[src/rtl/alu_muldiv.sv]
// alu_muldiv: multi-cycle multiply/divide unit with architectural HI/LO registers.
//
// Ports:
//   clk       clock, all state on the rising edge
//   resetn    asynchronous active-low reset
//   in_valid  request present
//   in_ready  unit can accept this cycle (idle and not flushed)
//   op        0 MULT, 1 MULTU, 2 DIV, 3 DIVU, 4 MTHI, 5 MTLO, 6/7 reserved (no-op)
//   opA       multiplicand / dividend / move source
//   opB       multiplier / divisor
//   flush     abort the in-flight op, block acceptance this cycle
//   busy      inverse of in_ready
//   done      one-cycle pulse, new HI/LO visible in the same cycle
//   hi, lo    HI and LO registers
//
// Multiply holds its latched operands for MUL_LAT cycles and writes the full product on the
// last one. Divide is restoring radix-2, MSB-first, one quotient bit per cycle on magnitudes,
// followed by a sign-fixup cycle.
module alu_muldiv #(
    parameter int unsigned WIDTH   = 32,
    parameter int unsigned MUL_LAT = 2
) (
    input  logic             clk,
    input  logic             resetn,
    input  logic             in_valid,
    output logic             in_ready,
    input  logic [2:0]       op,
    input  logic [WIDTH-1:0] opA,
    input  logic [WIDTH-1:0] opB,
    input  logic             flush,
    output logic             busy,
    output logic             done,
    output logic [WIDTH-1:0] hi,
    output logic [WIDTH-1:0] lo
);

    localparam logic [1:0] StIdle = 2'd0;
    localparam logic [1:0] StMul  = 2'd1;
    localparam logic [1:0] StDiv  = 2'd2;
    localparam logic [1:0] StFix  = 2'd3;

    localparam logic [2:0] OpMult  = 3'd0;
    localparam logic [2:0] OpMultu = 3'd1;
    localparam logic [2:0] OpDiv   = 3'd2;
    localparam logic [2:0] OpDivu  = 3'd3;
    localparam logic [2:0] OpMthi  = 3'd4;
    localparam logic [2:0] OpMtlo  = 3'd5;

    localparam int unsigned CntMax = (WIDTH > MUL_LAT) ? WIDTH : MUL_LAT;
    localparam int unsigned CntW   = $clog2(CntMax);

    logic [1:0]         state_q, state_d;
    logic [CntW-1:0]    cnt_q, cnt_d;
    logic [WIDTH-1:0]   a_q, a_d;      // raw opA: multiplicand, or dividend for div-by-zero
    logic [WIDTH-1:0]   b_q, b_d;      // raw opB for multiply, divisor magnitude for divide
    logic               sgn_q, sgn_d;  // signed multiply
    logic [WIDTH-1:0]   rem_q, rem_d;
    logic [WIDTH-1:0]   quo_q, quo_d;  // dividend bits shift out the top, quotient bits in
    logic               q_neg_q, q_neg_d;
    logic               r_neg_q, r_neg_d;
    logic [WIDTH-1:0]   hi_q, hi_d;
    logic [WIDTH-1:0]   lo_q, lo_d;
    logic               done_q, done_d;

    logic               accept;
    logic               div_signed;
    logic [WIDTH-1:0]   mag_a, mag_b;
    logic [2*WIDTH-1:0] ext_a, ext_b, product;
    logic [WIDTH:0]     rem_shift;
    logic               sub_ok;

    assign in_ready = (state_q == StIdle) && !flush;
    assign busy     = !in_ready;
    assign done     = done_q;
    assign hi       = hi_q;
    assign lo       = lo_q;
    assign accept   = in_valid && in_ready;

    // Magnitudes stay WIDTH-bit unsigned, so negating INT_MIN yields 2^(WIDTH-1) exactly.
    assign div_signed = (op == OpDiv);
    assign mag_a      = (div_signed && opA[WIDTH-1]) ? -opA : opA;
    assign mag_b      = (div_signed && opB[WIDTH-1]) ? -opB : opB;

    assign ext_a   = sgn_q ? {{WIDTH{a_q[WIDTH-1]}}, a_q} : {{WIDTH{1'b0}}, a_q};
    assign ext_b   = sgn_q ? {{WIDTH{b_q[WIDTH-1]}}, b_q} : {{WIDTH{1'b0}}, b_q};
    assign product = ext_a * ext_b;

    // Partial remainder is always below the divisor, so the low WIDTH bits of the
    // wrapped subtraction are the exact new remainder.
    assign rem_shift = {rem_q, quo_q[WIDTH-1]};
    assign sub_ok    = rem_shift >= {1'b0, b_q};

    always_comb begin
        state_d = state_q;
        cnt_d   = cnt_q;
        a_d     = a_q;
        b_d     = b_q;
        sgn_d   = sgn_q;
        rem_d   = rem_q;
        quo_d   = quo_q;
        q_neg_d = q_neg_q;
        r_neg_d = r_neg_q;
        hi_d    = hi_q;
        lo_d    = lo_q;
        done_d  = 1'b0;

        case (state_q)
            StIdle: begin
                if (accept) begin
                    case (op)
                        OpMult, OpMultu: begin
                            state_d = StMul;
                            cnt_d   = CntW'(MUL_LAT - 1);
                            a_d     = opA;
                            b_d     = opB;
                            sgn_d   = (op == OpMult);
                        end
                        OpDiv, OpDivu: begin
                            state_d = StDiv;
                            cnt_d   = CntW'(WIDTH - 1);
                            a_d     = opA;
                            b_d     = mag_b;
                            quo_d   = mag_a;
                            rem_d   = '0;
                            q_neg_d = div_signed && (opA[WIDTH-1] ^ opB[WIDTH-1]);
                            r_neg_d = div_signed && opA[WIDTH-1];
                        end
                        OpMthi: begin
                            hi_d   = opA;
                            done_d = 1'b1;
                        end
                        OpMtlo: begin
                            lo_d   = opA;
                            done_d = 1'b1;
                        end
                        default: ;
                    endcase
                end
            end
            StMul: begin
                if (flush) begin
                    state_d = StIdle;
                end else if (cnt_q == '0) begin
                    {hi_d, lo_d} = product;
                    done_d       = 1'b1;
                    state_d      = StIdle;
                end else begin
                    cnt_d = cnt_q - CntW'(1);
                end
            end
            StDiv: begin
                if (flush) begin
                    state_d = StIdle;
                end else begin
                    rem_d = sub_ok ? (rem_shift[WIDTH-1:0] - b_q) : rem_shift[WIDTH-1:0];
                    quo_d = {quo_q[WIDTH-2:0], sub_ok};
                    if (cnt_q == '0) begin
                        state_d = StFix;
                    end else begin
                        cnt_d = cnt_q - CntW'(1);
                    end
                end
            end
            StFix: begin
                if (flush) begin
                    state_d = StIdle;
                end else begin
                    if (b_q == '0) begin
                        lo_d = '1;
                        hi_d = a_q;
                    end else begin
                        lo_d = q_neg_q ? -quo_q : quo_q;
                        hi_d = r_neg_q ? -rem_q : rem_q;
                    end
                    done_d  = 1'b1;
                    state_d = StIdle;
                end
            end
            default: state_d = StIdle;
        endcase
    end

    always_ff @(posedge clk or negedge resetn) begin
        if (!resetn) begin
            state_q <= StIdle;
            cnt_q   <= '0;
            a_q     <= '0;
            b_q     <= '0;
            sgn_q   <= 1'b0;
            rem_q   <= '0;
            quo_q   <= '0;
            q_neg_q <= 1'b0;
            r_neg_q <= 1'b0;
            hi_q    <= '0;
            lo_q    <= '0;
            done_q  <= 1'b0;
        end else begin
            state_q <= state_d;
            cnt_q   <= cnt_d;
            a_q     <= a_d;
            b_q     <= b_d;
            sgn_q   <= sgn_d;
            rem_q   <= rem_d;
            quo_q   <= quo_d;
            q_neg_q <= q_neg_d;
            r_neg_q <= r_neg_d;
            hi_q    <= hi_d;
            lo_q    <= lo_d;
            done_q  <= done_d;
        end
    end

endmodule

[config.mk]
export PLATFORM = asap7
export DESIGN_NAME = alu_muldiv
export DESIGN_NICKNAME = d
export VERILOG_FILES = /design/src/rtl/alu_muldiv.sv
export SDC_FILE = /design/constraint.sdc
export NUM_CORES = 2
export LEC_CHECK = 0
export BUFFER_PORTS_ARGS = -buffer_cell BUFx2_ASAP7_75t_R
export CAP_MARGIN = 20
export CORE_ASPECT_RATIO = 0.75
export CORE_MARGIN = 0.5
export CORE_UTILIZATION = 25
export CORNER = TC
export DETAILED_ROUTE_END_ITERATION = 10
export PLACE_DENSITY_LB_ADDON = 0.08
export SLEW_MARGIN = 20
export SYNTH_ARGS = -nofsm -noshare
export SYNTH_HDL_FRONTEND = slang
export SYNTH_SLANG_ARGS = --single-unit
[constraint.sdc]
# times in ps, capacitances in fF
create_clock -name clk -period 3490 [get_ports clk]
set_input_delay 174.5 -clock clk [delete_from_list [all_inputs] [get_ports clk]]
set_output_delay 174.5 -clock clk [all_outputs]
set_load 10 [all_outputs]
# After elaboration in Yosys (flattened, before gate mapping)
# Cells that the tools add are included.
dict set report word_totals {
  register_bits 203
  out_inout_bits 67
  elab_cells 119
}
dict set report classes {
  bitwise 1
  mul 1
  reduce_logical 29
  n_eq_ne 21
  n_lt_le_gt_ge 1
  addsub 6
  n_mux 48
}
# cell n
set op_table {}
lappend op_table {{32-bit two-way mux} 23}
lappend op_table {{32-bit one-hot mux with 2 select lines} 3}
lappend op_table {{32-bit one-hot mux with 3 select lines} 2}
lappend op_table {{64-bit two-way mux} 2}
lappend op_table {{32-bit negation} 4}
lappend op_table {{64-bit by 64-bit multiplier with 64-bit output} 1}
lappend op_table {{33-bit by 32-bit >= comparator with 1-bit output} 1}
lappend op_table {{32-bit zero test} 1}
lappend op_table {{32-bit subtractor} 1}
lappend op_table {{5-bit one-hot mux with 2 select lines} 2}
lappend op_table {{5-bit two-way mux} 3}
lappend op_table {{2-bit inequality test, second input constant} 7}
lappend op_table {{3-bit AND reduction} 4}
lappend op_table {{6-bit AND reduction} 2}
lappend op_table {{2-bit two-way mux} 5}
lappend op_table {{2-bit one-hot mux with 4 select lines} 1}
lappend op_table {{4-bit AND reduction} 2}
lappend op_table {{2-bit OR reduction} 4}
lappend op_table {{3-bit by 2-bit == test with 1-bit output, second input constant} 2}
lappend op_table {{3-bit == test, second input constant} 2}
lappend op_table {{2-bit by 1-bit inequality test with 1-bit output, second input constant} 3}
lappend op_table {{3-bit inequality test, second input constant} 2}
lappend op_table {{2-bit nonzero test} 3}
lappend op_table {{1-bit logical AND} 5}
lappend op_table {{other kinds (16)} 22}

# Depth between registers and ports, before layout
dict set report logic_depth {
  word_depth 6
  ltp_mapped 40
  mapped_depth_nobuf 36
}

# Worst setup path after synthesis
# Ideal clock, no wire load.
dict set report synth_path {
  path_type {register -> register}
  startpoint {register sgn_q}
  endpoint {register hi_q[29] (netlist: hi[29])}
  synth_period_minus_slack_ps 1340.1
  t_arrival_ps 1320.0
  path_buffers 5
  required_ps 3470.0
  stages_incl_launch_ff 36
  setup_slack_ps 2149.9
  cell_sequence {DFFASRHQNx1 -> BUFx2 -> BUFx2 -> BUFx2 -> BUFx2 -> BUFx2 -> NOR2x1 -> XNOR2x2 -> NAND2x1 -> FAx1 -> AO21x1 -> XNOR2x2 -> FAx1 -> INVx1 -> FAx1 -> FAx1 -> INVx1 -> FAx1 -> INVx1 -> FAx1 -> INVx1 -> FAx1 -> INVx1 -> FAx1 -> XOR2x2 -> AND2x2 -> INVx1 -> OA21x2 -> MAJx2 -> AO21x1 -> NAND2x1 -> NAND2x1 -> OA211x2 -> XNOR2x2 -> AO21x1 -> OA21x2}
}
dict set report synth_via {
  elab_chain_len 5
  elab_cells_between_ends 6
  cone_classes {mul: 1; mux: 5}
}
# item line_no
set synth_lines {}
lappend synth_lines {{start, declared} 56} ;# logic sgn_q, sgn_d;
lappend synth_lines {{start signal, assigned} 202} ;# sgn_q <= sgn_d;
lappend synth_lines {{64-bit two-way mux, on equally long branches} {84, 85}}
lappend synth_lines {{64-bit by 64-bit multiplier with 64-bit output (*)} 86} ;# assign product = ext_a * ext_b;
lappend synth_lines {{32-bit two-way mux (*)} 143} ;# end else if (cnt_q == '0) begin
lappend synth_lines {{32-bit two-way mux (*)} 141} ;# if (flush) begin
lappend synth_lines {{32-bit one-hot mux with 3 select lines (*)} 107} ;# case (state_q)
lappend synth_lines {{end signal, assigned} 207} ;# hi_q <= hi_d;
lappend synth_lines {{end, declared} 61} ;# logic [WIDTH-1:0] hi_q, hi_d;
# Mark *: on every way between the ends. The rest lies on a longest branch, timed or not. The select of a mux whose other input is x is not followed.
# A chain may end at the register's enable or synchronous reset.

# Worst setup path in the final report
# Ends and elaborated chain as after synthesis.

==> results.toml <==
[outcome]
outcome = "complete, no violations"

[grt]
groute.usage.overall_pct = 11.2
grtUsagem2_pct = 31.3
grt_overflow = 0
grt_max_degree = 80
use_m4_pct = 4.43
grt_pass1_vias = 57900
grt_pass1_wl_um = 47100
grt_busiest_layer = "M2"
grt_use_m3_pct = 19.0

[sta]
finalMaxSlewViolations = 0
slew_headroom_pct = 20.0
max_freq_ghz = 0.638
fin_setup_tns_ps = 0
hold_violations = 0
finalSetupViolCount = 0
rsz0062_at_grt = "no"
fin_skew_ps = 12.4
final.min_clock_period_ps = 1567
tightest_slew_ps = 256
period_share_pct = 44.9

[clock_tree]
cts_resized = 0
clock-sinks = 203
clock_tree.root_cell = "BUFx16f"
cts_setup_buffers = 0
htree_levels = 1
cts_buffers = 18
clk_pin_slew_ps = 17
tritoncts = "built"
worstSkewPairLatency_ps = 87
cts-hold-fix-buffers = 0
cts_buffer_depth = 3

[worst_setup_path]
path_common_cell = "FAx1"
worst-setup-path-type = "reg -> reg"
regToRegSetupSlack_ps = 1923
reg2reg_to = "hi[29]"
critPathCaptureType = "flip-flop"
cp-endpoint = "hi[29]"
crit_required_ps = 3556
cp.arrival_ps = 1633
startpoint_type = "flip-flop"
r2r_cells = 32
crit_start = "sgn_q"
r2r_start = "sgn_q"
max_stage_delay_ps = 125
cp_slowest_cell = "FAx1"
crit_fanout = 38

[routing]
vias_per_cell = 7.71
drc = 0
dr.pass1.iters = 7
wirelength_um = 34900
drtAntennaViolNets = 0
vias = 67000
drtIter0Drc = 2030
wl_per_cell_um = 4.02

[floorplan]
rows = 190
ios = 138
die-area_um2 = 3670
fp.dieH_um = 52.6
initial_core_util_pct = 25.2
die_x_um = 69.8
coreArea_um2 = 3530

[hold_path]
hp-class = "reg -> reg"
hold_depth = 1

[final_layout]
drive_gt1_share_pct = 25.5
layout.nets = 9421
diodes = 0
synthToLayoutAreaGrowth_pct = 3.69

[yosys]
synth_ff_type = "DFFASRHQNx1"
synth.avg_cell_area_um2 = 0.111
synth_seq_cells = 203
synthArstFlopShare_pct = 100
ys_seq_area_share_pct = 8.67
synthCells = 8032
ys_types = 39
synth_area_um2 = 888
yosysWarningCount = 1

[placed_design]
port_buffers = 137
dp_hpwl_um = 28600
gp_congestion = 0.612

[run]
drv_cap = 0
## state kept, by name, indices dropped and copies added (netlist names), 2 cells and up
signal,count
rem_q,32
a_q,32
lo,32
b_q,32
quo_q,32
hi,32
cnt_q,5
state_q,2
## worst max-delay path, delay by kind of cell, from the launching register on
family / cells / cell delay [ps]
buffers and inverters: 9 / 334
xor gates and xnor gates: 3 / 122
and+or+nand+nor: 5 / 177
adders and majority gates: 10 / 689
DFF: 1 / 54
AOI/OAI and AO/OA: 5 / 126
## cells by family after synthesis
group                    after synthesis  synth area share (%)
AO/OA/AOI/OAI                        805                  10.0
XOR/XNOR                             802                  14.5
adder cells (fa/ha/maj)             1434                  31.3
buffers and inverters               2727                  14.8
flip-flops                           203                  8.67
other                                  1               0.00493
AND/OR/NAND/NOR                     2060                  20.6
## routing by layer
layer  wire length, µm  vias up
M1                   -    20700
M2               16500    42200
M3               14400     3911
M4                3710      186
M5                 290        6
M6                  22        2
M7                  16        -
## per-stage QoR
step	hold slack, ps	setup WS [ps]	instance area, µm²	util, %	instances
floorplan	54.7	2150	897	-	8234
global placement	56.9	1929	906	25.7	8652
detailed placement	57.6	1930	907	25.7	8657
CTS	58.0	1939	917	26.0	8688
global route	59.6	1863	920	26.1	8697
finish	57.4	1923	920	26.1	8697
## worst min-delay path by stage
stage                     slack (ps)        to      from
after floorplan                   55  cnt_q[3]  cnt_q[3]
after global placement            57  cnt_q[3]  cnt_q[3]
after detailed placement          58  cnt_q[3]  cnt_q[3]
after CTS                         58  cnt_q[3]  cnt_q[3]
after global routing              60  cnt_q[3]  cnt_q[3]
final                             57  cnt_q[3]  cnt_q[3]
## synthesized netlist by cell type, types with 50 or more instances
| master | n | area share [%] |
|---|---|---|
| AND2x2 | 199 | 2.0 |
| AND3x1 | 135 | 1.3 |
| AO21x1 | 243 | 2.4 |
| AOI21x1 | 50 | 0.66 |
| BUFx2 | 425 | 3.5 |
| DFFASRHQNx1 | 203 | 8.7 |
| FAx1 | 1236 | 28 |
| INVx1 | 2297 | 11 |
| MAJx2 | 198 | 2.9 |
| NAND2x1 | 168 | 1.7 |
| NOR2x1 | 1067 | 11 |
| OA211x2 | 57 | 0.75 |
| OA21x2 | 203 | 2.3 |
| OAI21x1 | 82 | 1.1 |
| OR2x2 | 240 | 2.4 |
| OR3x1 | 172 | 1.7 |
| XNOR2x2 | 547 | 9.9 |
| XOR2x2 | 255 | 4.6 |
## final cells by class
cell class                 instances  area [µm²]
clock inverter                     5       0.977
timing repair buffer             286        28.6
tap                              572        16.7
inverter                        2301         101
clock buffer                      26        8.70
fill                           17200        2610
multi-input combinational       5101         679
sequential                       203        77.0
tie                              203        8.88
## cells in the final DEF, fill, tap and decap left out, types with 50 or more instances in the layout
master and count:
INVx1 2296, OA211x2 57, NOR2x1 1067, AND2x2 199, DFFASRHQNx1 203, XOR2x2 255
FAx1 1236, BUFx3 103, TIEHIx1 203, OR2x2 240, NAND2x1 168, MAJx2 198
AOI21x1 50, XNOR2x2 547, AND3x1 135, OA21x2 203, OR3x1 172, AO21x1 242
OAI21x1 82, BUFx2 140
Power is not shown: default switching activity piles up to over one toggle a cycle in this logic, so the estimate is an artifact.
